This run uses the ASAP7 PDK with modified .lib files. The gates' delay, capacitance and power values were changed, so the results differ from those of the original ASAP7. The other PDK files (.lef, .gds, wire RC) are unchanged.

`src/rtl/reg_bridge_pkg.sv`:
```
// Shared types for the register access bridge: FSM state encoding and the
// queued command entry. Entry widths track the register set's 8-bit address/data.
package reg_bridge_pkg;

  localparam int REG_ADDR_W = 8;
  localparam int REG_DATA_W = 8;

  typedef enum logic [1:0] {
    IDLE  = 2'd0,
    ISSUE = 2'd1,
    WAIT  = 2'd2,
    RESP  = 2'd3
  } state_t;

  typedef struct packed {
    logic                  wnr;
    logic [REG_ADDR_W-1:0] addr;
    logic [REG_DATA_W-1:0] data;
  } cmd_entry_t;

  localparam int CMD_ENTRY_W = $bits(cmd_entry_t);

endpackage

```
`src/rtl/reg_cmd_fifo.sv`:
```
// Synchronous command FIFO, power-of-two depth; pointers carry one extra wrap
// bit so full and empty are distinguishable without a separate count.
module reg_cmd_fifo #(
  parameter int WIDTH = 17,
  parameter int DEPTH = 4
) (
  input  logic             clk,
  input  logic             reset,
  input  logic             i_push,
  input  logic [WIDTH-1:0] i_push_data,
  input  logic             i_pop,
  output logic [WIDTH-1:0] o_pop_data,
  output logic             o_full,
  output logic             o_empty
);

  localparam int IDX_W = $clog2(DEPTH);
  localparam logic [IDX_W:0] PTR_ONE = {{IDX_W{1'b0}}, 1'b1};

  logic [IDX_W:0]   r_wr_ptr;
  logic [IDX_W:0]   r_rd_ptr;
  logic [WIDTH-1:0] r_mem [DEPTH];
  logic             w_do_push;
  logic             w_do_pop;

  assign o_empty    = (r_wr_ptr == r_rd_ptr);
  assign o_full     = (r_wr_ptr[IDX_W] != r_rd_ptr[IDX_W]) &&
                      (r_wr_ptr[IDX_W-1:0] == r_rd_ptr[IDX_W-1:0]);
  assign w_do_push  = i_push && !o_full;
  assign w_do_pop   = i_pop && !o_empty;
  assign o_pop_data = r_mem[r_rd_ptr[IDX_W-1:0]];

  // Pointer update; simultaneous push and pop leave the occupancy unchanged.
  always_ff @(posedge clk) begin
    if (reset) begin
      r_wr_ptr <= {(IDX_W+1){1'b0}};
      r_rd_ptr <= {(IDX_W+1){1'b0}};
    end else begin
      if (w_do_push) begin
        r_wr_ptr <= r_wr_ptr + PTR_ONE;
      end
      if (w_do_pop) begin
        r_rd_ptr <= r_rd_ptr + PTR_ONE;
      end
    end
  end

  // Storage write; contents are don't-care while the FIFO is empty.
  always_ff @(posedge clk) begin
    if (w_do_push) begin
      r_mem[r_wr_ptr[IDX_W-1:0]] <= i_push_data;
    end
  end

endmodule

```
`src/rtl/reg_access_bridge.sv`:
```
// Host-to-register-set bridge: queues commands, replays each as one req pulse,
// waits for ack with a bounded timeout and returns one response per command.
module reg_access_bridge
  import reg_bridge_pkg::*;
#(
  parameter int DATA_WIDTH = REG_DATA_W,
  parameter int ADDR_WIDTH = REG_ADDR_W,
  parameter int FIFO_DEPTH = 4,
  parameter int TIMEOUT    = 15
) (
  input  logic                  clk,
  input  logic                  reset,
  input  logic                  cmd_valid,
  output logic                  cmd_ready,
  input  logic                  cmd_wnr,
  input  logic [ADDR_WIDTH-1:0] cmd_addr,
  input  logic [DATA_WIDTH-1:0] cmd_data,
  output logic                  rsp_valid,
  input  logic                  rsp_ready,
  output logic [DATA_WIDTH-1:0] rsp_data,
  output logic                  rsp_err,
  output logic                  reg_wnr,
  output logic                  reg_req,
  output logic [ADDR_WIDTH-1:0] reg_address,
  output logic [DATA_WIDTH-1:0] reg_data_in,
  input  logic                  reg_ack,
  input  logic [DATA_WIDTH-1:0] reg_data_out
);

  localparam int CNT_W = $clog2(TIMEOUT + 1);
  localparam logic [CNT_W-1:0] CNT_LAST = CNT_W'(TIMEOUT - 1);
  localparam logic [CNT_W-1:0] CNT_ONE  = CNT_W'(1);

  cmd_entry_t w_push_entry;
  cmd_entry_t w_pop_entry;
  logic       w_push;
  logic       w_pop;
  logic       w_full;
  logic       w_empty;

  state_t                r_state;
  logic [CNT_W-1:0]      r_cnt;
  logic                  r_req;
  logic                  r_wnr;
  logic [ADDR_WIDTH-1:0] r_addr;
  logic [DATA_WIDTH-1:0] r_wdata;
  logic                  r_rsp_valid;
  logic [DATA_WIDTH-1:0] r_rsp_data;
  logic                  r_rsp_err;

  assign w_push_entry = '{wnr: cmd_wnr, addr: cmd_addr, data: cmd_data};
  assign cmd_ready    = !w_full && !reset;
  assign w_push       = cmd_valid && cmd_ready;
  assign w_pop        = (r_state == IDLE) && !w_empty;

  reg_cmd_fifo #(
    .WIDTH (CMD_ENTRY_W),
    .DEPTH (FIFO_DEPTH)
  ) u_fifo (
    .clk         (clk),
    .reset       (reset),
    .i_push      (w_push),
    .i_push_data (w_push_entry),
    .i_pop       (w_pop),
    .o_pop_data  (w_pop_entry),
    .o_full      (w_full),
    .o_empty     (w_empty)
  );

  // Access sequencer: pop, single req pulse, bounded ack wait, held response.
  always_ff @(posedge clk) begin
    if (reset) begin
      r_state     <= IDLE;
      r_cnt       <= {CNT_W{1'b0}};
      r_req       <= 1'b0;
      r_wnr       <= 1'b0;
      r_addr      <= {ADDR_WIDTH{1'b0}};
      r_wdata     <= {DATA_WIDTH{1'b0}};
      r_rsp_valid <= 1'b0;
      r_rsp_data  <= {DATA_WIDTH{1'b0}};
      r_rsp_err   <= 1'b0;
    end else begin
      case (r_state)
        IDLE: begin
          if (w_pop) begin
            r_wnr   <= w_pop_entry.wnr;
            r_addr  <= w_pop_entry.addr;
            r_wdata <= w_pop_entry.data;
            r_req   <= 1'b1;
            r_state <= ISSUE;
          end
        end
        ISSUE: begin
          r_req   <= 1'b0;
          r_cnt   <= {CNT_W{1'b0}};
          r_state <= WAIT;
        end
        WAIT: begin
          // An ack in the expiry cycle still counts as a successful access.
          if (reg_ack) begin
            r_rsp_data  <= r_wnr ? {DATA_WIDTH{1'b0}} : reg_data_out;
            r_rsp_err   <= 1'b0;
            r_rsp_valid <= 1'b1;
            r_state     <= RESP;
          end else if (r_cnt == CNT_LAST) begin
            r_rsp_data  <= {DATA_WIDTH{1'b0}};
            r_rsp_err   <= 1'b1;
            r_rsp_valid <= 1'b1;
            r_state     <= RESP;
          end else begin
            r_cnt <= r_cnt + CNT_ONE;
          end
        end
        RESP: begin
          if (rsp_ready) begin
            r_rsp_valid <= 1'b0;
            r_state     <= IDLE;
          end
        end
        default: begin
          r_req       <= 1'b0;
          r_rsp_valid <= 1'b0;
          r_state     <= IDLE;
        end
      endcase
    end
  end

  assign reg_req     = r_req;
  assign reg_wnr     = r_wnr;
  assign reg_address = r_addr;
  assign reg_data_in = r_wdata;
  assign rsp_valid   = r_rsp_valid;
  assign rsp_data    = r_rsp_data;
  assign rsp_err     = r_rsp_err;

endmodule

```
`config.mk`:
```
export PLATFORM = asap7
export DESIGN_NAME = reg_access_bridge
export DESIGN_NICKNAME = d
export VERILOG_FILES = /design/src/rtl/reg_bridge_pkg.sv /design/src/rtl/reg_cmd_fifo.sv /design/src/rtl/reg_access_bridge.sv
export SDC_FILE = /design/constraint.sdc
export NUM_CORES = 1
export LEC_CHECK = 0
export ABC_AREA = 0
export BUFFER_PORTS_ARGS = -buffer_cell BUFx2_ASAP7_75t_R
export CAP_MARGIN = 20
export CORE_ASPECT_RATIO = 0.9
export CORE_MARGIN = 1
export CORE_UTILIZATION = 55
export CORNER = TC
export DETAILED_ROUTE_END_ITERATION = 12
export HOLD_SLACK_MARGIN = 6.0
export PLACE_DENSITY = 0.77
export SETUP_SLACK_MARGIN = 10.0
export SLEW_MARGIN = 20
export SYNTH_ARGS = -nofsm -noshare
export SYNTH_HDL_FRONTEND = slang
export SYNTH_HIERARCHICAL = 1
export SYNTH_MINIMUM_KEEP_SIZE = 0
export SYNTH_SLANG_ARGS = --single-unit
export TC_NLDM_LIB_FILES = /design/modified/asap7sc7p5t_AO_RVT_TT_nldm_211120.lib /design/modified/asap7sc7p5t_INVBUF_RVT_TT_nldm_220122.lib /design/modified/asap7sc7p5t_OA_RVT_TT_nldm_211120.lib /design/modified/asap7sc7p5t_SIMPLE_RVT_TT_nldm_211120.lib /design/modified/asap7sc7p5t_SEQ_RVT_TT_nldm_220123.lib
```
`constraint.sdc`:
```
# times in ps, capacitances in fF
create_clock -name clk -period 1100 [get_ports clk]
set_input_delay 110 -clock clk [delete_from_list [all_inputs] [get_ports clk]]
set_output_delay 110 -clock clk [all_outputs]
set_load 0.5 [all_outputs]
```
`asap7_excerpts/config.mk`:
```
# Excerpt of asap7/config.mk
# The design's config.mk overrides what is set with ?=.
export DONT_USE_CELLS          = *x1p*_ASAP7* *xp*_ASAP7*
export DONT_USE_CELLS          += SDF* ICG*
export IO_PLACER_H             ?= M4
export IO_PLACER_V             ?= M5
export PLACE_DENSITY ?= 0.60
export MIN_ROUTING_LAYER       ?= M2
export MIN_CLK_ROUTING_LAYER   ?= M4
export MAX_ROUTING_LAYER       ?= M7
```
`asap7_excerpts/tech.lef`:
```
# Excerpt of asap7/lef/asap7_tech_1x_201209.lef
LAYER M2
  TYPE ROUTING ;
  DIRECTION HORIZONTAL ;
  WIDTH 0.018 ;
  PITCH 0.045 0.036 ;
END M2
LAYER M3
  TYPE ROUTING ;
  DIRECTION VERTICAL ;
  PITCH 0.036 ;
  WIDTH 0.018 ;
END M3
LAYER M4
  TYPE ROUTING ;
  DIRECTION HORIZONTAL ;
  PITCH 0.048 ;
  WIDTH 0.024 ;
END M4
LAYER M5
  TYPE ROUTING ;
  DIRECTION VERTICAL ;
  PITCH 0.048 ;
  WIDTH 0.024 ;
END M5
LAYER M6
  TYPE ROUTING ;
  DIRECTION HORIZONTAL ;
  PITCH 0.064 ;
  WIDTH 0.032 ;
END M6
LAYER M7
  TYPE ROUTING ;
  DIRECTION VERTICAL ;
  PITCH 0.064 ;
  WIDTH 0.032 ;
  TYPE ROUTING ;
  DIRECTION VERTICAL ;
END M7
# Excerpt of asap7/lef/asap7sc7p5t_28_R_1x_220121a.lef
SITE asap7sc7p5t
  CLASS CORE ;
  SIZE 0.054 BY 0.270 ;
END asap7sc7p5t
```
`asap7_excerpts/setRC.tcl`:
```
# Excerpt of asap7/setRC.tcl
# Resistance in kohm and capacitance in fF, per um of wire. Final timing uses extracted values instead.
set_layer_rc -layer M2 -resistance 4.62311E-02 -capacitance 1.84542E-01
set_layer_rc -layer M3 -resistance 3.63251E-02 -capacitance 1.53955E-01
set_layer_rc -layer M4 -resistance 2.03083E-02 -capacitance 1.89434E-01
set_layer_rc -layer M5 -resistance 1.93005E-02 -capacitance 1.71593E-01
set_layer_rc -layer M6 -resistance 1.18619E-02 -capacitance 1.76146E-01
set_layer_rc -layer M7 -resistance 1.25311E-02 -capacitance 1.47030E-01
set_wire_rc -signal -resistance 3.23151E-02 -capacitance 1.73323E-01
set_wire_rc -clock -resistance 5.13971E-02 -capacitance 1.44549E-01
```
`asap7_excerpts/modified/cells.lib`:
```
/* Modified .lib (not the original ASAP7 values) */
/* Excerpt of the modified library that the flow read. It holds, for a selection of cell families,
   the type with the most total area after synthesis of run 1. Some cells of the worst setup path
   after synthesis of run 1 are included. Some of that path's arcs have their delay table, with only
   the index points near the path's slews and loads. Where several tables fit an arc's edges, the
   slowest sets its delay; tables that set no delay on this path are left out. Further tables are
   examples, with their first few index points only. All files have the units and conditions of the
   first. Everything else is left out. */
/* /design/modified/asap7sc7p5t_AO_RVT_TT_nldm_211120.lib (modified) */
library (asap7sc7p5t_AO_RVT_TT_nldm_211120) {
  delay_model : table_lookup;
  capacitive_load_unit (1,ff);
  leakage_power_unit : "1pW";
  time_unit : "1ps";
  voltage_unit : "1V";
  nom_voltage : 0.7;
  lu_table_template (delay_template_7x7_x1) {
    variable_1 : input_net_transition;
    variable_2 : total_output_net_capacitance;
  }
  cell (AO21x1_ASAP7_75t_R) {
    area : 0.08748;
    leakage_power () {
      value : 61.8798;
    }
    pin (Y) {
      direction : output;
      function : "(A1 * A2) + (B)";
      max_capacitance : 46.08;
    }
    pin (A1) {
      direction : input;
      capacitance : 0.567145;
    }
    pin (A2) {
      direction : input;
      capacitance : 0.58142;
    }
    pin (B) {
      direction : input;
      capacitance : 0.582152;
    }
  }
  cell (AO31x2_ASAP7_75t_R) {
    area : 0.23328;
    pin (Y) {
      direction : output;
      function : "(A1 * A2 * A3) + (B)";
      max_capacitance : 92.16;
      timing () {
        related_pin : "B";
        timing_sense : positive_unate;
        timing_type : combinational;
        when : "(A1 * A2 * !A3)";
        cell_rise (delay_template_7x7_x1) {
          index_1 ("20, 40");
          index_2 ("2.88, 5.76");
          values ( \
            "50.8127, 61.4828", \
            "60.9568, 71.6853" \
          );
        }
      }
    }
    pin (A1) {
      direction : input;
      capacitance : 1.12971;
    }
    pin (A2) {
      direction : input;
      capacitance : 1.05156;
    }
    pin (A3) {
      direction : input;
      capacitance : 1.04106;
    }
    pin (B) {
      direction : input;
      capacitance : 0.930011;
    }
  }
}
/* /design/modified/asap7sc7p5t_INVBUF_RVT_TT_nldm_220122.lib (modified) */
library (asap7sc7p5t_INVBUF_RVT_TT_nldm_211120) {
  lu_table_template (delay_template_7x7_x1) {
    variable_1 : input_net_transition;
    variable_2 : total_output_net_capacitance;
  }
  power_lut_template (power_template_7x7_x1) {
    variable_1 : input_transition_time;
    variable_2 : total_output_net_capacitance;
  }
  cell (BUFx2_ASAP7_75t_R) {
    area : 0.0729;
    leakage_power () {
      value : 66.8487;
    }
    pin (Y) {
      direction : output;
      function : "A";
      max_capacitance : 92.16;
      timing () {
        related_pin : "A";
        timing_sense : positive_unate;
        timing_type : combinational;
        cell_rise (delay_template_7x7_x1) {
          index_1 ("20, 40, 80, 160");
          index_2 ("2.88, 5.76, 11.52");
          values ( \
            "25.0047, 30.9044, 42.1791", \
            "30.4192, 36.3804, 47.7034", \
            "37.7182, 43.7227, 55.1065", \
            "47.5004, 53.6032, 65.014" \
          );
        }
      }
      internal_power () {
        related_pin : "A";
        rise_power (power_template_7x7_x1) {
          index_1 ("5, 10, 20");
          index_2 ("1.44, 2.88");
          values ( \
            "0.229407, 0.240377", \
            "0.224595, 0.234655", \
            "0.214581, 0.221002" \
          );
        }
      }
    }
    pin (A) {
      direction : input;
      capacitance : 0.427423;
    }
  }
  cell (INVx1_ASAP7_75t_R) {
    area : 0.04374;
    leakage_power () {
      value : 25.5794;
    }
    pin (Y) {
      direction : output;
      function : "!A";
      max_capacitance : 46.08;
      timing () {
        related_pin : "A";
        timing_sense : negative_unate;
        timing_type : combinational;
        cell_rise (delay_template_7x7_x1) {
          index_1 ("5, 10, 20");
          index_2 ("0.72, 1.44");
          values ( \
            "7.73601, 11.0222", \
            "9.74328, 13.0098", \
            "12.9844, 17.1008" \
          );
        }
      }
    }
    pin (A) {
      direction : input;
      capacitance : 0.576533;
    }
  }
}
/* /design/modified/asap7sc7p5t_OA_RVT_TT_nldm_211120.lib (modified) */
library (asap7sc7p5t_OA_RVT_TT_nldm_211120) {
  lu_table_template (delay_template_7x7_x1) {
    variable_1 : input_net_transition;
    variable_2 : total_output_net_capacitance;
  }
  power_lut_template (power_template_7x7_x1) {
    variable_1 : input_transition_time;
    variable_2 : total_output_net_capacitance;
  }
  cell (OA21x2_ASAP7_75t_R) {
    area : 0.10206;
    leakage_power () {
      value : 115.584;
    }
    pin (Y) {
      direction : output;
      function : "(A1 * B) + (A2 * B)";
      max_capacitance : 92.16;
      timing () {
        related_pin : "B";
        timing_sense : positive_unate;
        timing_type : combinational;
        when : "(A1 * !A2)";
        cell_fall (delay_template_7x7_x1) {
          index_1 ("20, 40");
          index_2 ("1.44, 2.88, 5.76");
          values ( \
            "28.1075, 31.8684, 38.3862", \
            "35.7771, 39.6811, 46.3142" \
          );
        }
      }
      internal_power () {
        related_pin : "B";
        when : "(!A1 * A2)";
        rise_power (power_template_7x7_x1) {
          index_1 ("5, 10, 20");
          index_2 ("1.44, 2.88");
          values ( \
            "0.135589, 0.142142", \
            "0.132699, 0.139053", \
            "0.129432, 0.132374" \
          );
        }
      }
    }
    pin (A1) {
      direction : input;
      capacitance : 0.404919;
    }
    pin (A2) {
      direction : input;
      capacitance : 0.42697;
    }
    pin (B) {
      direction : input;
      capacitance : 0.418037;
    }
  }
}
/* /design/modified/asap7sc7p5t_SIMPLE_RVT_TT_nldm_211120.lib (modified) */
library (asap7sc7p5t_SIMPLE_RVT_TT_nldm_211120) {
  lu_table_template (delay_template_7x7_x1) {
    variable_1 : input_net_transition;
    variable_2 : total_output_net_capacitance;
  }
  cell (AND2x2_ASAP7_75t_R) {
    area : 0.08748;
    pin (Y) {
      direction : output;
      function : "(A * B)";
      max_capacitance : 92.16;
      timing () {
        related_pin : "B";
        timing_sense : positive_unate;
        timing_type : combinational;
        cell_fall (delay_template_7x7_x1) {
          index_1 ("20, 40, 80");
          index_2 ("1.44, 2.88");
          values ( \
            "35.5838, 40.0973", \
            "45.0156, 49.6857", \
            "58.3001, 63.2754" \
          );
        }
      }
    }
    pin (A) {
      direction : input;
      capacitance : 0.463993;
    }
    pin (B) {
      direction : input;
      capacitance : 0.505269;
    }
  }
  cell (AND4x1_ASAP7_75t_R) {
    area : 0.10206;
    leakage_power () {
      value : 31.3235;
    }
    pin (Y) {
      direction : output;
      function : "(A * B * C * D)";
      max_capacitance : 46.08;
    }
    pin (A) {
      direction : input;
      capacitance : 0.570835;
    }
    pin (B) {
      direction : input;
      capacitance : 0.53042;
    }
    pin (C) {
      direction : input;
      capacitance : 0.527332;
    }
    pin (D) {
      direction : input;
      capacitance : 0.545068;
    }
  }
  cell (NAND2x1_ASAP7_75t_R) {
    area : 0.08748;
    leakage_power () {
      value : 41.9683;
    }
    pin (Y) {
      direction : output;
      function : "(!A) + (!B)";
      max_capacitance : 46.08;
    }
    pin (A) {
      direction : input;
      capacitance : 0.940674;
    }
    pin (B) {
      direction : input;
      capacitance : 0.940814;
    }
  }
  cell (NAND3x1_ASAP7_75t_R) {
    area : 0.16038;
    pin (Y) {
      direction : output;
      function : "(!A) + (!B) + (!C)";
      max_capacitance : 46.08;
      timing () {
        related_pin : "C";
        timing_sense : negative_unate;
        timing_type : combinational;
        cell_rise (delay_template_7x7_x1) {
          index_1 ("10, 20");
          index_2 ("0.72, 1.44");
          values ( \
            "25.8967, 30.9119", \
            "31.8834, 36.6755" \
          );
        }
      }
    }
    pin (A) {
      direction : input;
      capacitance : 1.2289;
    }
    pin (B) {
      direction : input;
      capacitance : 1.19731;
    }
    pin (C) {
      direction : input;
      capacitance : 1.1476;
    }
  }
  cell (NOR2x1_ASAP7_75t_R) {
    area : 0.08748;
    leakage_power () {
      value : 59.0852;
    }
    pin (Y) {
      direction : output;
      function : "(!A * !B)";
      max_capacitance : 46.08;
      timing () {
        related_pin : "A";
        timing_sense : negative_unate;
        timing_type : combinational;
        cell_fall (delay_template_7x7_x1) {
          index_1 ("20, 40, 80");
          index_2 ("0.72, 1.44, 2.88");
          values ( \
            "21.4478, 25.7901, 33.4366", \
            "28.4314, 34.5241, 44.0621", \
            "38.4436, 46.1713, 59.3435" \
          );
        }
      }
    }
    pin (A) {
      direction : input;
      capacitance : 0.730993;
    }
    pin (B) {
      direction : input;
      capacitance : 0.742541;
    }
  }
  cell (OR3x1_ASAP7_75t_R) {
    area : 0.08748;
    leakage_power () {
      value : 36.551;
    }
    pin (Y) {
      direction : output;
      function : "(A) + (B) + (C)";
      max_capacitance : 46.08;
      timing () {
        related_pin : "A";
        timing_sense : positive_unate;
        timing_type : combinational;
        cell_rise (delay_template_7x7_x1) {
          index_1 ("5, 10, 20");
          index_2 ("0.72, 1.44, 2.88");
          values ( \
            "20.7553, 25.5294, 34.6019", \
            "23.3694, 28.1344, 37.2213", \
            "27.8544, 32.631, 41.7278" \
          );
        }
      }
    }
    pin (A) {
      direction : input;
      capacitance : 0.437717;
    }
    pin (B) {
      direction : input;
      capacitance : 0.409266;
    }
    pin (C) {
      direction : input;
      capacitance : 0.409478;
    }
  }
  cell (XNOR2x1_ASAP7_75t_R) {
    area : 0.17496;
    pin (Y) {
      direction : output;
      function : "(A * B) + (!A * !B)";
      max_capacitance : 46.08;
      timing () {
        related_pin : "A";
        timing_sense : positive_unate;
        timing_type : combinational;
        when : "B";
        cell_rise (delay_template_7x7_x1) {
          index_1 ("40, 80, 160");
          index_2 ("1.44, 2.88, 5.76, 11.52");
          values ( \
            "42.9931, 47.956, 56.6311, 72.8812", \
            "52.9686, 58.0424, 66.8601, 83.2185", \
            "66.6126, 71.915, 80.9193, 97.2764" \
          );
        }
      }
    }
    pin (A) {
      direction : input;
      capacitance : 1.26123;
    }
    pin (B) {
      direction : input;
      capacitance : 1.25857;
    }
  }
  cell (XNOR2x2_ASAP7_75t_R) {
    area : 0.16038;
    leakage_power () {
      value : 120.634;
    }
    pin (Y) {
      direction : output;
      function : "(A * B) + (!A * !B)";
      max_capacitance : 92.16;
    }
    pin (A) {
      direction : input;
      capacitance : 0.807304;
    }
    pin (B) {
      direction : input;
      capacitance : 0.780489;
    }
  }
}
/* /design/modified/asap7sc7p5t_SEQ_RVT_TT_nldm_220123.lib (modified) */
library (asap7sc7p5t_SEQ_RVT_TT_nldm_220123) {
  lu_table_template (delay_template_7x7) {
    variable_1 : input_net_transition;
    variable_2 : total_output_net_capacitance;
  }
  power_lut_template (passive_power_template_7x1) {
    variable_1 : input_transition_time;
  }
  cell (DFFHQNx1_ASAP7_75t_R) {
    area : 0.2916;
    leakage_power () {
      value : 144.734;
    }
    pin (QN) {
      direction : output;
      function : "IQN";
      max_capacitance : 46.08;
      timing () {
        related_pin : "CLK";
        timing_sense : non_unate;
        timing_type : rising_edge;
        cell_rise (delay_template_7x7) {
          index_1 ("5, 10");
          index_2 ("2.88, 5.76");
          values ( \
            "75.2156, 91.9831", \
            "77.399, 94.1643" \
          );
        }
      }
    }
    pin (CLK) {
      direction : input;
      capacitance : 0.398778;
      internal_power () {
        when : "(!D * !QN)";
        fall_power (passive_power_template_7x1) {
          index_1 ("5, 10, 20");
          values ( \
            "0.791895, 0.787159, 0.779018" \
          );
        }
      }
    }
    pin (D) {
      direction : input;
      capacitance : 0.46941;
    }
    ff (IQN,IQNN) {
      clocked_on : "CLK";
      next_state : "!D";
    }
  }
}
```
# results with the modified .lib
# Word level (Yosys, flattened, before mapping)
# Memories as Yosys holds them, arrays and structs flattened. A register that Yosys moved wholly into a read port is not among the register bits.
# Cells that the tools add are included.
dict set report op_classes {
  n_addsub 3
  mul 0
  n_div 0
  magnitude_cmp 0
  n_eq_ne 12
  shift 0
  muxes 20
  n_bitwise 0
  reduce_logical 20
}
# operator n
set op_table {}
lappend op_table {{2-to-1 mux 8 bit} 3}
lappend op_table {{AND reduction 3 bit} 3}
lappend op_table {{2-to-1 mux 2 bit} 4}
lappend op_table {{2-to-1 mux 4 bit} 2}
lappend op_table {{case mux 2 bit (4 select lines)} 1}
lappend op_table {{case mux 4 bit (2 select lines)} 1}
lappend op_table {{nonzero test 2 bit} 4}
lappend op_table {{2-to-1 mux 1 bit} 7}
lappend op_table {{adder 3 x 1 -> 3 bit (second input constant)} 2}
lappend op_table {{logical AND 1 bit} 6}
lappend op_table {{!= test 2 bit (second input constant)} 3}
lappend op_table {{AND reduction 2 bit} 3}
lappend op_table {{adder 4 x 1 -> 4 bit (second input constant)} 1}
lappend op_table {{== test 2 bit (second input constant)} 2}
lappend op_table {{== test 4 bit (second input constant)} 1}
lappend op_table {{case mux 1 bit (2 select lines)} 2}
lappend op_table {{== test 3 bit} 1}
lappend op_table {{logical NOT 1 bit} 3}
lappend op_table {{!= test 3 bit (second input constant)} 1}
lappend op_table {{== test 2 x 1 -> 1 bit (second input constant)} 1}
lappend op_table {{== test 2 bit} 1}
lappend op_table {{logical NOT 2 bit} 1}
lappend op_table {{!= test 2 x 1 -> 1 bit (second input constant)} 1}
lappend op_table {{!= test 1 bit} 1}
dict set report word_totals {
  reg_bits 23
  latchBits 0
  ram_bits 68
  rom_bits 0
  elab_cells 64
  memories 1
}
# memory depth width read_ports rd_ports_with_merged_regs write_ports line_no
set mem_list {}
lappend mem_list {u_fifo.r_mem 4 17 1 1 1 reg_cmd_fifo.sv:22} ;# logic [WIDTH-1:0] r_mem [DEPTH];

# Logic depth before layout (Yosys ltp)
# Gate-level depths: netlist of run 1.
dict set report depth {
  depth_word 8
  depth_mapped 12
  mapped_depth_nobuf 8
}

# By module
# The synthesis of run 1 kept the hierarchy.
# mod instances cells_per_inst area_per_inst_um2
set modules_own_cells {}
lappend modules_own_cells {reg_cmd_fifo 1 460 56.293}
lappend modules_own_cells {reg_access_bridge 1 185 22.584}

# Worst setup path after synthesis of run 1
# No wires, ideal clock.
dict set report synth_path {
  path_kind {register to register}
  start {reg u_fifo.r_rd_ptr[0]}
  end {mem u_fifo.r_mem[0][4]}
  setup_time_ps 6.5
  arrival_ps 449.5
  setup_slack_ps 644.0
  stages_incl_launch_ff 11
  n_path_buf 2
  period_less_slack_ps 456.0
  cell_sequence {DFFHQNx1 -> XNOR2x1 -> AND3x1 -> NOR2x1 -> AND2x2 -> NAND3x1 -> AO31x2 -> BUFx2 -> NAND2x1 -> OA21x2 -> BUFx2}
}
dict set report synth_via {
  elab_chain_cells 8
}
# element line_no
set synth_rtl {}
lappend synth_rtl {{from (decl)} reg_cmd_fifo.sv:21} ;# logic [IDX_W:0] r_rd_ptr;
lappend synth_rtl {{from (signal assigned)} reg_cmd_fifo.sv:37} ;# r_rd_ptr <= {(IDX_W+1){1'b0}};
lappend synth_rtl {{from (signal assigned)} reg_cmd_fifo.sv:43} ;# r_rd_ptr <= r_rd_ptr + PTR_ONE;
lappend synth_rtl {{== test 2 bit} reg_cmd_fifo.sv:28} ;# (r_wr_ptr[IDX_W-1:0] == r_rd_ptr[IDX_W-1:0]);
lappend synth_rtl {{logical AND 1 bit} reg_cmd_fifo.sv:27} ;# assign o_full = (r_wr_ptr[IDX_W] != r_rd_ptr[IDX_W]) &&
lappend synth_rtl {{named net w_full} reg_access_bridge.sv:38} ;# logic w_full;
lappend synth_rtl {{logical NOT 1 bit} reg_access_bridge.sv:52} ;# assign cmd_ready = !w_full && !reset;
lappend synth_rtl {{logical AND 1 bit} reg_access_bridge.sv:52}
lappend synth_rtl {{named net cmd_ready} reg_access_bridge.sv:14} ;# output logic cmd_ready,
lappend synth_rtl {{logical AND 1 bit} reg_access_bridge.sv:53} ;# assign w_push = cmd_valid && cmd_ready;
lappend synth_rtl {{named net w_push} reg_access_bridge.sv:36} ;# logic w_push;
lappend synth_rtl {{logical AND 1 bit} reg_cmd_fifo.sv:29} ;# assign w_do_push = i_push && !o_full;
lappend synth_rtl {{2-to-1 mux 1 bit} reg_cmd_fifo.sv:50} ;# if (w_do_push) begin
lappend synth_rtl {{2-to-1 mux 1 bit (implied by the code)} reg_cmd_fifo.sv:51} ;# r_mem[r_wr_ptr[IDX_W-1:0]] <= i_push_data;
lappend synth_rtl {{to (decl)} reg_cmd_fifo.sv:22}
# The timed path passes the listed nets, and every way through them passes these cells.

# Final worst setup path of run 1
dict set report layout_path {
  start {reg u_fifo.r_wr_ptr[0]}
  end {mem u_fifo.r_mem[2][7]}
}
dict set report layout_via {
  elab_chain_cells 8
}
# element line_no
set layout_rtl {}
lappend layout_rtl {{from (decl)} reg_cmd_fifo.sv:20} ;# logic [IDX_W:0] r_wr_ptr;
lappend layout_rtl {{from (signal assigned)} reg_cmd_fifo.sv:36} ;# r_wr_ptr <= {(IDX_W+1){1'b0}};
lappend layout_rtl {{from (signal assigned)} reg_cmd_fifo.sv:40} ;# r_wr_ptr <= r_wr_ptr + PTR_ONE;
lappend layout_rtl {{== test 2 bit} reg_cmd_fifo.sv:28}
lappend layout_rtl {{logical AND 1 bit} reg_cmd_fifo.sv:27}
lappend layout_rtl {{named net w_full} reg_access_bridge.sv:38}
lappend layout_rtl {{logical NOT 1 bit} reg_access_bridge.sv:52}
lappend layout_rtl {{logical AND 1 bit} reg_access_bridge.sv:52}
lappend layout_rtl {{logical AND 1 bit} reg_access_bridge.sv:53}
lappend layout_rtl {{named net w_push} reg_access_bridge.sv:36}
lappend layout_rtl {{logical AND 1 bit} reg_cmd_fifo.sv:29}
lappend layout_rtl {{2-to-1 mux 1 bit} reg_cmd_fifo.sv:50}
lappend layout_rtl {{2-to-1 mux 1 bit (implied by the code)} reg_cmd_fifo.sv:51}
# The timed path passes the listed nets, and every way through them passes these cells.

# Cells and area after synthesis of run 1, for the excerpt's cell types
# cell_type n total_area_um2
set synth_cell_usage {}
lappend synth_cell_usage {DFFHQNx1 110 32.076}
lappend synth_cell_usage {BUFx2 89 6.488}
lappend synth_cell_usage {OA21x2 56 5.715}
lappend synth_cell_usage {NAND2x1 54 4.724}
lappend synth_cell_usage {AO21x1 48 4.199}
lappend synth_cell_usage {INVx1 94 4.112}
lappend synth_cell_usage {AND4x1 35 3.572}
lappend synth_cell_usage {OR3x1 21 1.837}
lappend synth_cell_usage {NOR2x1 7 0.612}
lappend synth_cell_usage {XNOR2x2 3 0.481}
lappend synth_cell_usage {AO31x2 2 0.467}
lappend synth_cell_usage {AND2x2 5 0.437}
lappend synth_cell_usage {XNOR2x1 2 0.350}
lappend synth_cell_usage {NAND3x1 1 0.160}
lappend synth_cell_usage {{other types (19)} 118 13.647}
lappend synth_cell_usage {{all cells} 645 78.878}

# Cell delays on the worst setup path before layout of run 1
# No wires, ideal clock.
dict set report synth_path_start {
  path_kind {register to register}
  launch_clock_arrival_ps 0.0
}
# cell_type pins edge_in_out in_slew_ps fanout output_load_fF arc_delay_ps t_out_ps
set synth_path_arcs {}
lappend synth_path_arcs {DFFHQNx1 {CLK -> QN} {rise -> rise} 0.0 5 4.01 79.6 79.6}
lappend synth_path_arcs {XNOR2x1 {A -> Y} {rise -> rise} 58.5 4 3.16 53.5 133.1}
lappend synth_path_arcs {AND3x1 {B -> Y} {rise -> rise} 60.7 1 0.70 48.5 181.6}
lappend synth_path_arcs {NOR2x1 {A -> Y} {rise -> fall} 20.1 2 1.01 23.2 204.8}
lappend synth_path_arcs {AND2x2 {B -> Y} {fall -> fall} 23.6 3 2.03 39.2 244.0}
lappend synth_path_arcs {NAND3x1 {C -> Y} {fall -> rise} 17.5 1 0.93 31.8 275.7}
lappend synth_path_arcs {AO31x2 {B -> Y} {rise -> rise} 35.7 7 5.04 66.8 342.6}
lappend synth_path_arcs {BUFx2 {A -> Y} {rise -> rise} 45.4 10 9.39 44.5 387.1}
lappend synth_path_arcs {NAND2x1 {B -> Y} {rise -> fall} 44.1 1 0.41 18.6 405.6}
lappend synth_path_arcs {OA21x2 {B -> Y} {fall -> fall} 21.6 1 0.43 26.1 431.7}
lappend synth_path_arcs {BUFx2 {A -> Y} {fall -> fall} 10.2 1 0.47 17.8 449.5}
dict set report synth_capture {
  arrival_ps 449.5
  required_time_ps 1093.5
  setup_slack_ps 644.0
}

# results with the modified .lib
==> impl_metrics.tcl, run 1 <==
set metrics [dict create \
    worstSetupPathType "register to register" \
    num_vias 4957 \
    cp_cell_sequence "BUFx3 > XNOR2x1 > AND3x1 > NOR2x1 > AND2x2 > INVx1 > AO31x2 > OR3x1 > AO21x2" \
    yosysTopAreaCell "DFFHQNx1" \
    cts-root-buf "BUFx4" \
    cellLeakagePower_nw 38.0 \
    cp.arrival_ps 658 \
    max_slew_margin 0.295 \
    grt_pass1_vias 4581 \
    power_density_mw_per_mm2 4900 \
    drive_gt1_frac 0.333 \
    wl_m4_um 148 \
    max_clock_freq_mhz 1640 \
    cts_resized 0 \
    io_buffers 58 \
    wl_m3_um 608 \
    grt_max_degree 69 \
    drc 0 \
    die_w_um 14.6 \
    synth_commonest_cells "DFFHQNx1, INVx1, BUFx2" \
    netlist_area_um2 78.9 \
    syn2layout_area_growth_pct 0.647 \
    period_share 0.555 \
    drtIter0Drc 156 \
    clock_sinks 110 \
    yosysWarnings 33 \
    setup_violations 0 \
    fin_skew_ps 4.54 \
    vdd_drop_max_mv 1.50 \
    worstHoldStart "reg_data_out[1]" \
    cts_setup_buffers 0 \
    swShare 0.213 \
    crit_path_start "u_fifo/r_wr_ptr[0]" \
    synth.area.top_cells "DFFHQNx1, BUFx2, OA21x2, NAND2x1, OA211x2" \
    viasPerCell 7.07 \
    synth_area_per_cell_um2 0.122 \
    routedWlPerCell_um 1.88 \
    grt_util_all_layers 0.0833 \
    gp_congestion 0.565 \
    overflow 0 \
    cap_violations 0 \
    totalWireLength_um 1320 \
    core.rowCount 41 \
    timing.final.ws_setup_ps 489 \
    die_area_um2 195 \
    insertion_delay_ps 63 \
    critical-path-slowest-cell "OR3x1" \
    grt_pass1_wl_um 2120 \
    hold_path_class "primary input to register" \
    ys_seq_area_frac 0.407 \
    crit_fanout 41 \
    crit_required_ps 1147 \
    pre_cts_ws_ps 493 \
    p_switching_w 0.0000827 \
    grt_setup_unrepaired "false" \
    pwr-share-comb 0.222 \
    clockBufferDepth 2 \
    drv_slew 0 \
    syn_nets 675 \
    synth_ff_type "DFFHQNx1" \
    p_clk_frac 0.181 \
    timing.rr.start "u_fifo/r_wr_ptr[0]" \
    ys_seq_elements 110 \
    antenna_left 0 \
    coreArea_um2 139 \
    syn_inst 645 \
    cts_hold_buf 0 \
    max_stage_delay_ps 126 \
    final_util 0.570 \
    path_clk_slew_ps 28 \
    end_kind "register" \
    synth_cell_types 33 \
    timing_hold_violations_final 0 \
    tightest_slew_ps 226 \
    synth_most_common_cell "DFFHQNx1" \
    num_antenna_cells 0 \
    cts_made_buffers 9 \
    p_int_w 0.000306 \
    status "finished, final reports clean" \
    finalNetCount 644 \
    tritoncts "built" \
    startpoint_type "register" \
    synthArstFlopShare 0 \
    io_pins 59 \
    die_h_um 13.4 \
    wl_m2_um 532 \
    cts.htree.levels 3 \
    dr.pass1.iters 3 \
    place_hpwl_um 928 \
    period_minus_slack_ps 611 \
    start_util 0.566 \
    tns_ps 0 \
    yosys.area.top_type_share 0.407 \
    seq_power_share 0.597 \
]
worst max-delay path: cells and delay by family, from the launching register on:
kind	cells	cell delay [ps]
flip-flops	1	66
AO/OA/AOI/OAI	2	152
buffers and inverters	2	65
XOR/XNOR	1	56
AND/OR/NAND/NOR	4	249
cell families after synthesis:
family                    after synthesis  share of synthesized area
AOI/OAI and AO/OA                     172                      0.231
xor gates and xnor gates                8                     0.0166
buffers and inverters                 199                      0.158
DFF                                   110                      0.407
and+or+nand+nor                       156                      0.187
final cells by class:
| class | instances | area (µm²) |
|---|---|---|
| clock buffers | 12 | 1.55 |
| fillers | 680 | 59.9 |
| multi-input cells | 336 | 34.3 |
| well taps | 82 | 2.39 |
| repair buffers | 61 | 4.49 |
| clock inverters | 4 | 0.306 |
| flip-flops and latches | 110 | 32.1 |
| inverters | 96 | 4.23 |
layer usage:
layer	vias up	part of all wire	global-route usage
M4	30	0.11	0.0295
M7	-	0	0
M1	2052	-	-
M6	0	0	0
M5	0	0.022	0.0211
M3	234	0.46	0.161
M2	2641	0.40	0.197
power by group through the flow:
stage	Combinational [W]	Clock [W]	Sequential, W
after CTS	0.0000867	0.0000710	0.000232
after global placement	0.0000851	0	0.000240
after global routing	0.0000917	0.0000743	0.000234
final	0.0000862	0.0000704	0.000232
after floorplan	0.0000879	0	0.000237
after detailed placement	0.0000863	0	0.000240
placed cells by master (no fill, tap or decap), types with 5 or more instances in the layout:
cell	count
AND2x2	5
AND3x1	5
AND4x1	35
AO21x1	48
AO21x2	9
AO32x1	8
AOI21x1	8
BUFx2	59
BUFx4	9
DFFHQNx1	109
INVx1	94
NAND2x1	54
NOR2x1	7
OA211x2	37
OA21x2	56
OR3x1	21
OR4x1	18
path summary, 6_finish.rpt:
check | to | cells past startpoint | slack, ps
setup / recovery | u_fifo/r_mem[2][7] | 9 | 489
hold / removal | rsp_data[1] | 2 | 70
hold reg to reg | u_fifo/r_mem[1][12] | 1 | 75
setup reg to reg | u_fifo/r_mem[2][7] | 9 | 489
state kept, by name, indices dropped and copies added (netlist names), 2 cells and up, named ones only:
name and cells:
reg_address 8, u_fifo/r_rd_ptr 3, r_state 2, rsp_data 8, u_fifo/r_mem 68, r_cnt 4, u_fifo/r_wr_ptr 3, reg_data_in 8
per-stage QoR:
step	instance area (µm²)	total power [W]	hold WS [ps]	std cells
floorplan	78.9	0.000325	72.3	645
global placement	77.5	0.000325	75.1	685
detailed placement	77.5	0.000326	76.3	685
CTS	79.4	0.000390	68.6	701
global route	79.4	0.000400	64.6	701
finish	79.4	0.000389	70.4	701
Note: power is estimated with default switching activity, not from simulation.
==> run 2: changes to the inputs <==
- clock period: 1100 -> 625 ps (I/O delays scaled with it)
# results with the modified .lib
==> run 2 against run 1 <==
  * Sequential share of layout area shrank 0.059 points
  * Clock skew up 0.85 ps
  * Sequential cell count is the same
  * Die area unchanged
  * Critical path depth down 1
  * Clock-buffer cell count unchanged
  * Sequential power up 76%
  * Largest cell class unchanged
  * Largest power group unchanged
  * Highest routed layer unchanged
==> impl_metrics.tcl, run 2 (same netlist as run 1, synthesis figures left out) <==
set metrics [dict create \
    status "finished, final reports clean" \
    max_clock_freq_mhz 1790 \
    startpoint_type "register" \
    period_minus_slack_ps 559 \
    hold_path_class "primary input to register" \
    grt_util_all_layers 0.0902 \
    end_kind "register" \
    swShare 0.216 \
    timing.final.ws_setup_ps 66.1 \
    mostFrequentLayoutCells "DFFHQNx1, INVx1, BUFx2, OA21x2, NAND2x1" \
    die_w_um 14.6 \
    max_stage_delay_ps 121 \
    totalWireLength_um 1410 \
    dr.pass1.iters 4 \
    start_util 0.566 \
    cts_made_buffers 9 \
    pre_cts_ws_ps 68.7 \
    viasPerCell 7.27 \
    multi_input_area_um2 34.3 \
    cts.htree.levels 3 \
    power_density_mw_per_mm2 8330 \
    gp_congestion 0.563 \
    cp_cell_sequence "XNOR2x1 > AND3x1 > NOR2x1 > AND2x2 > INVx1 > AO31x2 > OR3x1 > AO21x2" \
    cap_violations 0 \
    worstSetupPathType "register to register" \
    io_buffers 58 \
    p_switching_w 0.000143 \
    period_share 0.894 \
    pwr-share-comb 0.234 \
    crit_fanout 17 \
    coreArea_um2 139 \
    p_clk_frac 0.149 \
    drive_gt1_frac 0.338 \
    routedWlPerCell_um 2.00 \
    cts-root-buf "BUFx4" \
    finalNetCount 651 \
    tightest_slew_ps 202 \
    critical-path-slowest-cell "OR3x1" \
    num_antenna_cells 0 \
    p_int_w 0.000519 \
    fill_cells 717 \
    max_slew_margin 0.370 \
    drv_slew 0 \
    grt_max_degree 41 \
    cts_hold_buf 0 \
    insertion_delay_ps 64 \
    timing_hold_violations_final 0 \
    cts_resized 0 \
    cp.arrival_ps 606 \
    core.rowCount 41 \
    die_area_um2 195 \
    cellLeakagePower_nw 38.2 \
    syn2layout_area_growth_pct 0.795 \
    tritoncts "built" \
    grt_pass1_vias 4813 \
    antenna_left 0 \
    seq_power_share 0.617 \
    crit_family "simple AND/OR/NAND/NOR gates" \
    clock_sinks 110 \
    crit_required_ps 672 \
    io_pins 59 \
    vdd_drop_max_mv 2.53 \
    worstPathBufferInverterCount 1 \
    grt_pass1_wl_um 2290 \
    setup_violations 0 \
    fin_skew_ps 5.39 \
    mostFrequentLayoutCell "DFFHQNx1" \
    grt_setup_unrepaired "false" \
    drc 0 \
    place_hpwl_um 978 \
    tns_ps 0 \
    regArea_um2 32.1 \
    cts_setup_buffers 0 \
    path_clk_slew_ps 27 \
    die_h_um 13.4 \
    largest_reg_flops 68 \
    clockBufferDepth 2 \
    num_vias 5133 \
    overflow 0 \
    drtIter0Drc 211 \
]
## run 2: changes by cell type in the layout (fill, tap and decap cells not counted), sizes merged
cell  change
BUF       +7
INV       -2
## run 2: final timing paths
kind              slack, ps                   to  cells after the start           startpoint
hold reg to reg          75  u_fifo/r_mem[1][12]                      1  u_fifo/r_mem[1][12]
hold / removal           23          rsp_data[1]                      2      reg_data_out[1]
setup / recovery         66   u_fifo/r_mem[2][6]                      8   u_fifo/r_rd_ptr[0]
setup reg to reg         66   u_fifo/r_mem[2][6]                      8   u_fifo/r_rd_ptr[0]
## run 2: metrics by stage
step / utilization / cell area, µm² / power, W / hold WS (ps) / std cells
floorplan: - / 78.9 / 0.000572 / 57.5 / 645
global placement: 0.561 / 78.2 / 0.000573 / 74.7 / 692
detailed placement: 0.561 / 78.2 / 0.000576 / 75.3 / 692
CTS: 0.571 / 79.5 / 0.000663 / 22.6 / 706
global route: 0.571 / 79.5 / 0.000680 / 19.0 / 706
finish: 0.571 / 79.5 / 0.000662 / 22.8 / 706
## run 2: power groups by stage
stage	Clock, W	Combinational [W]	Sequential, W
finish	0.0000988	0.000155	0.000409
global route	0.000105	0.000164	0.000411
CTS	0.0000992	0.000155	0.000409
detailed placement	0	0.000154	0.000422
global placement	0	0.000152	0.000421
floorplan	0	0.000155	0.000418
## run 2: cell type report
class | instances | share of cell area
Multi-Input combinational cell | 336 | 0.432
Sequential cell | 110 | 0.404
Timing Repair Buffer | 68 | 0.0649
Inverter | 96 | 0.0532
Tap cell | 82 | 0.0301
Clock buffer | 12 | 0.0149
Clock inverter | 2 | 0.00147
## run 2: routing by layer
layer | up-vias | GRT usage | routed length, µm
M1 | 2065 | - | -
M2 | 2722 | 0.211 | 553
M3 | 307 | 0.175 | 659
M4 | 39 | 0.0340 | 167
M5 | 0 | 0.0220 | 32
M6 | 0 | 0 | 0
M7 | - | 0 | 0
## run 2: worst reg2reg max path: cells and delay by family, from the launching register on
kind,cells,stage delay [ps]
compound gates,2,138
xor+xnor,1,56
buf+inv,1,15
flops,1,92
simple gates,4,244
==> run 3: changes to the inputs <==
- SYNTH_HIERARCHICAL: 1 -> not set
- SYNTH_MINIMUM_KEEP_SIZE: 0 -> not set
# results with the modified .lib
==> run 3 against run 2 <==
  * Core utilization increased by 3.1 points
  * First-iteration DRC count decreased by 61%
  * Clock skew decreased by 1.6 ps
  * Critical path depth decreased by 2
  * Critical path type is now register to output port
==> impl_metrics.tcl, run 3 <==
set metrics [dict create \
    syn2layout_area_growth_pct 6.06 \
    fin_skew_ps 3.79 \
    tns_ps 0 \
    synth_ff_type "DFFHQNx1" \
    place_hpwl_um 862 \
    routedWlPerCell_um 1.83 \
    finalNetCount 662 \
    timing_hold_violations_final 0 \
    synth.area.top_cells "DFFHQNx1, AND3x1, AO21x2, NAND2x1, INVx1" \
    gp_congestion 0.535 \
    cp_cell_sequence "BUFx3 > XNOR2x2 > NAND3x2 > BUFx6f > AND2x2 > BUFx2" \
    clockBufferDepth 2 \
    cts-root-buf "BUFx4" \
    clock_sinks 108 \
    holdPathStages 2 \
    synth_area_per_cell_um2 0.122 \
    worstSetupPathType "register to output port" \
    io_buffers 58 \
    setup_violations 0 \
    insertion_delay_ps 63 \
    critical-path-slowest-cell "DFFHQNx1" \
    max_slew_margin 0.428 \
    cts_resized 0 \
    cellLeakagePower_nw 37.8 \
    grt_setup_unrepaired "false" \
    holdPathEnd "reg_req" \
    period_share 0.760 \
    reg2reg_depth 6 \
    hold_path_class "primary input to register" \
    grt_pass1_vias 4628 \
    ys_seq_elements 108 \
    yosysTopAreaCell "DFFHQNx1" \
    dr.pass1.iters 4 \
    synth_commonest_cells "DFFHQNx1, INVx1, AND3x1" \
    die_w_um 14.3 \
    antenna_left 0 \
    vdd_drop_max_mv 3.17 \
    netlist_area_um2 75.1 \
    status "finished, final reports clean" \
    drv_slew 0 \
    ys_seq_area_frac 0.419 \
    cts_made_buffers 9 \
    yosysWarnings 1 \
    tritoncts "built" \
    place_inst 701 \
    synthArstFlopShare 0 \
    mostFrequentLayoutCells "DFFHQNx1, INVx1, AND3x1, AO21x2, BUFx2" \
    die_area_um2 187 \
    coreArea_um2 132 \
    grt_max_degree 77 \
    cp.arrival_ps 412 \
    drtIter0Drc 83 \
    max_stage_delay_ps 66 \
    max_clock_freq_mhz 2110 \
    regToRegSetupSlack_ps 180 \
    die_h_um 13.1 \
    viasPerCell 6.87 \
    r2r_end "u_fifo.r_mem[2][10]" \
    cts_hold_buf 0 \
    largest_reg_flops 68 \
    core.rowCount 40 \
    crit_fanout 76 \
    end_kind "output port" \
    syn_inst 613 \
    overflow 0 \
    timing.rr.start "u_fifo.r_rd_ptr[0]" \
    mostFrequentLayoutCell "DFFHQNx1" \
    totalWireLength_um 1320 \
    drc 0 \
    tightest_slew_ps 183 \
    synth_cell_types 32 \
    num_vias 4929 \
    period_minus_slack_ps 475 \
    synth_most_common_cell "DFFHQNx1" \
    syn_nets 643 \
    yosys.area.top_type_share 0.419 \
    cap_violations 0 \
    power_density_mw_per_mm2 10600 \
    crit_required_ps 563 \
    grt_util_all_layers 0.0880 \
    cts_setup_buffers 0 \
    startpoint_type "register" \
    finalNonFillerCells 717 \
    io_pins 59 \
    fill_cells 736 \
    num_antenna_cells 0 \
    worstHoldStart "reset" \
    drive_gt1_frac 0.355 \
    start_util 0.567 \
    grt_pass1_wl_um 2120 \
    path_clk_slew_ps 26 \
    cts.htree.levels 3 \
]
run 3: stage by stage:
| step | worst slack (ps) | hold WS (ps) | util | area (µm²) | total power (W) |
|---|---|---|---|---|---|
| detailed placement | 191 | 82.0 | 0.587 | 77.7 | 0.000735 |
| global route | 137 | 22.0 | 0.601 | 79.6 | 0.000873 |
| global placement | 197 | 81.4 | 0.587 | 77.7 | 0.000732 |
| CTS | 162 | 25.1 | 0.601 | 79.6 | 0.000850 |
| floorplan | 283 | 77.0 | - | 75.1 | 0.000692 |
| finish | 150 | 26.6 | 0.601 | 79.6 | 0.000848 |
run 3: where the power goes:
part           total, W  switching, W  internal [W]  leakage (nW)
combinational  0.000265      0.000115      0.000150          21.2
sequential     0.000457     0.0000345      0.000423          15.4
clock          0.000126     0.0000572     0.0000683          1.15
total          0.000848      0.000206      0.000641          37.8
run 3: area by class of cell:
cell class	count	area [µm²]	area share
clock buffers	13	1.71	0.0214
clock inverters	3	0.175	0.00220
inverters	105	4.61	0.0579
multi-input cells	342	34.3	0.431
flip-flops and latches	108	31.5	0.396
well taps	80	2.33	0.0293
repair buffers	66	4.99	0.0626
run 3: worst max-delay path, delay by kind of cell (launching register included):
kind,cells,cell delay (ps)
buf+inv,3,96
xor+xnor,1,65
simple gates,2,92
flops,1,66
run 3: worst max path at each step:
| stage | from | to | slack [ps] | cells after the start |
|---|---|---|---|---|
| 2_1_floorplan | u_fifo.r_wr_ptr[0] | cmd_ready | 283 | 5 |
| 3_3_place_gp | reset | u_fifo.r_mem[2][11] | 197 | 6 |
| 3_5_place_dp | reset | u_fifo.r_mem[2][10] | 191 | 6 |
| 4_1_cts | u_fifo.r_rd_ptr[0] | cmd_ready | 162 | 6 |
| 5_1_grt | u_fifo.r_rd_ptr[0] | cmd_ready | 137 | 6 |
| 6_report | u_fifo.r_rd_ptr[0] | cmd_ready | 150 | 6 |
run 3: cells by family after synthesis:
family	after synthesis	synth area share
and+or+nand+nor	195	0.241
DFF	108	0.419
buffers and inverters	163	0.124
xor gates and xnor gates	5	0.0109
AOI/OAI and AO/OA	142	0.205
run 3: layer usage:
layer / wire length, µm / GRT usage
M2: 507 / 0.193
M7: 0 / 0
M5: 41 / 0.0264
M3: 648 / 0.182
M6: 0 / 0
M4: 118 / 0.0277
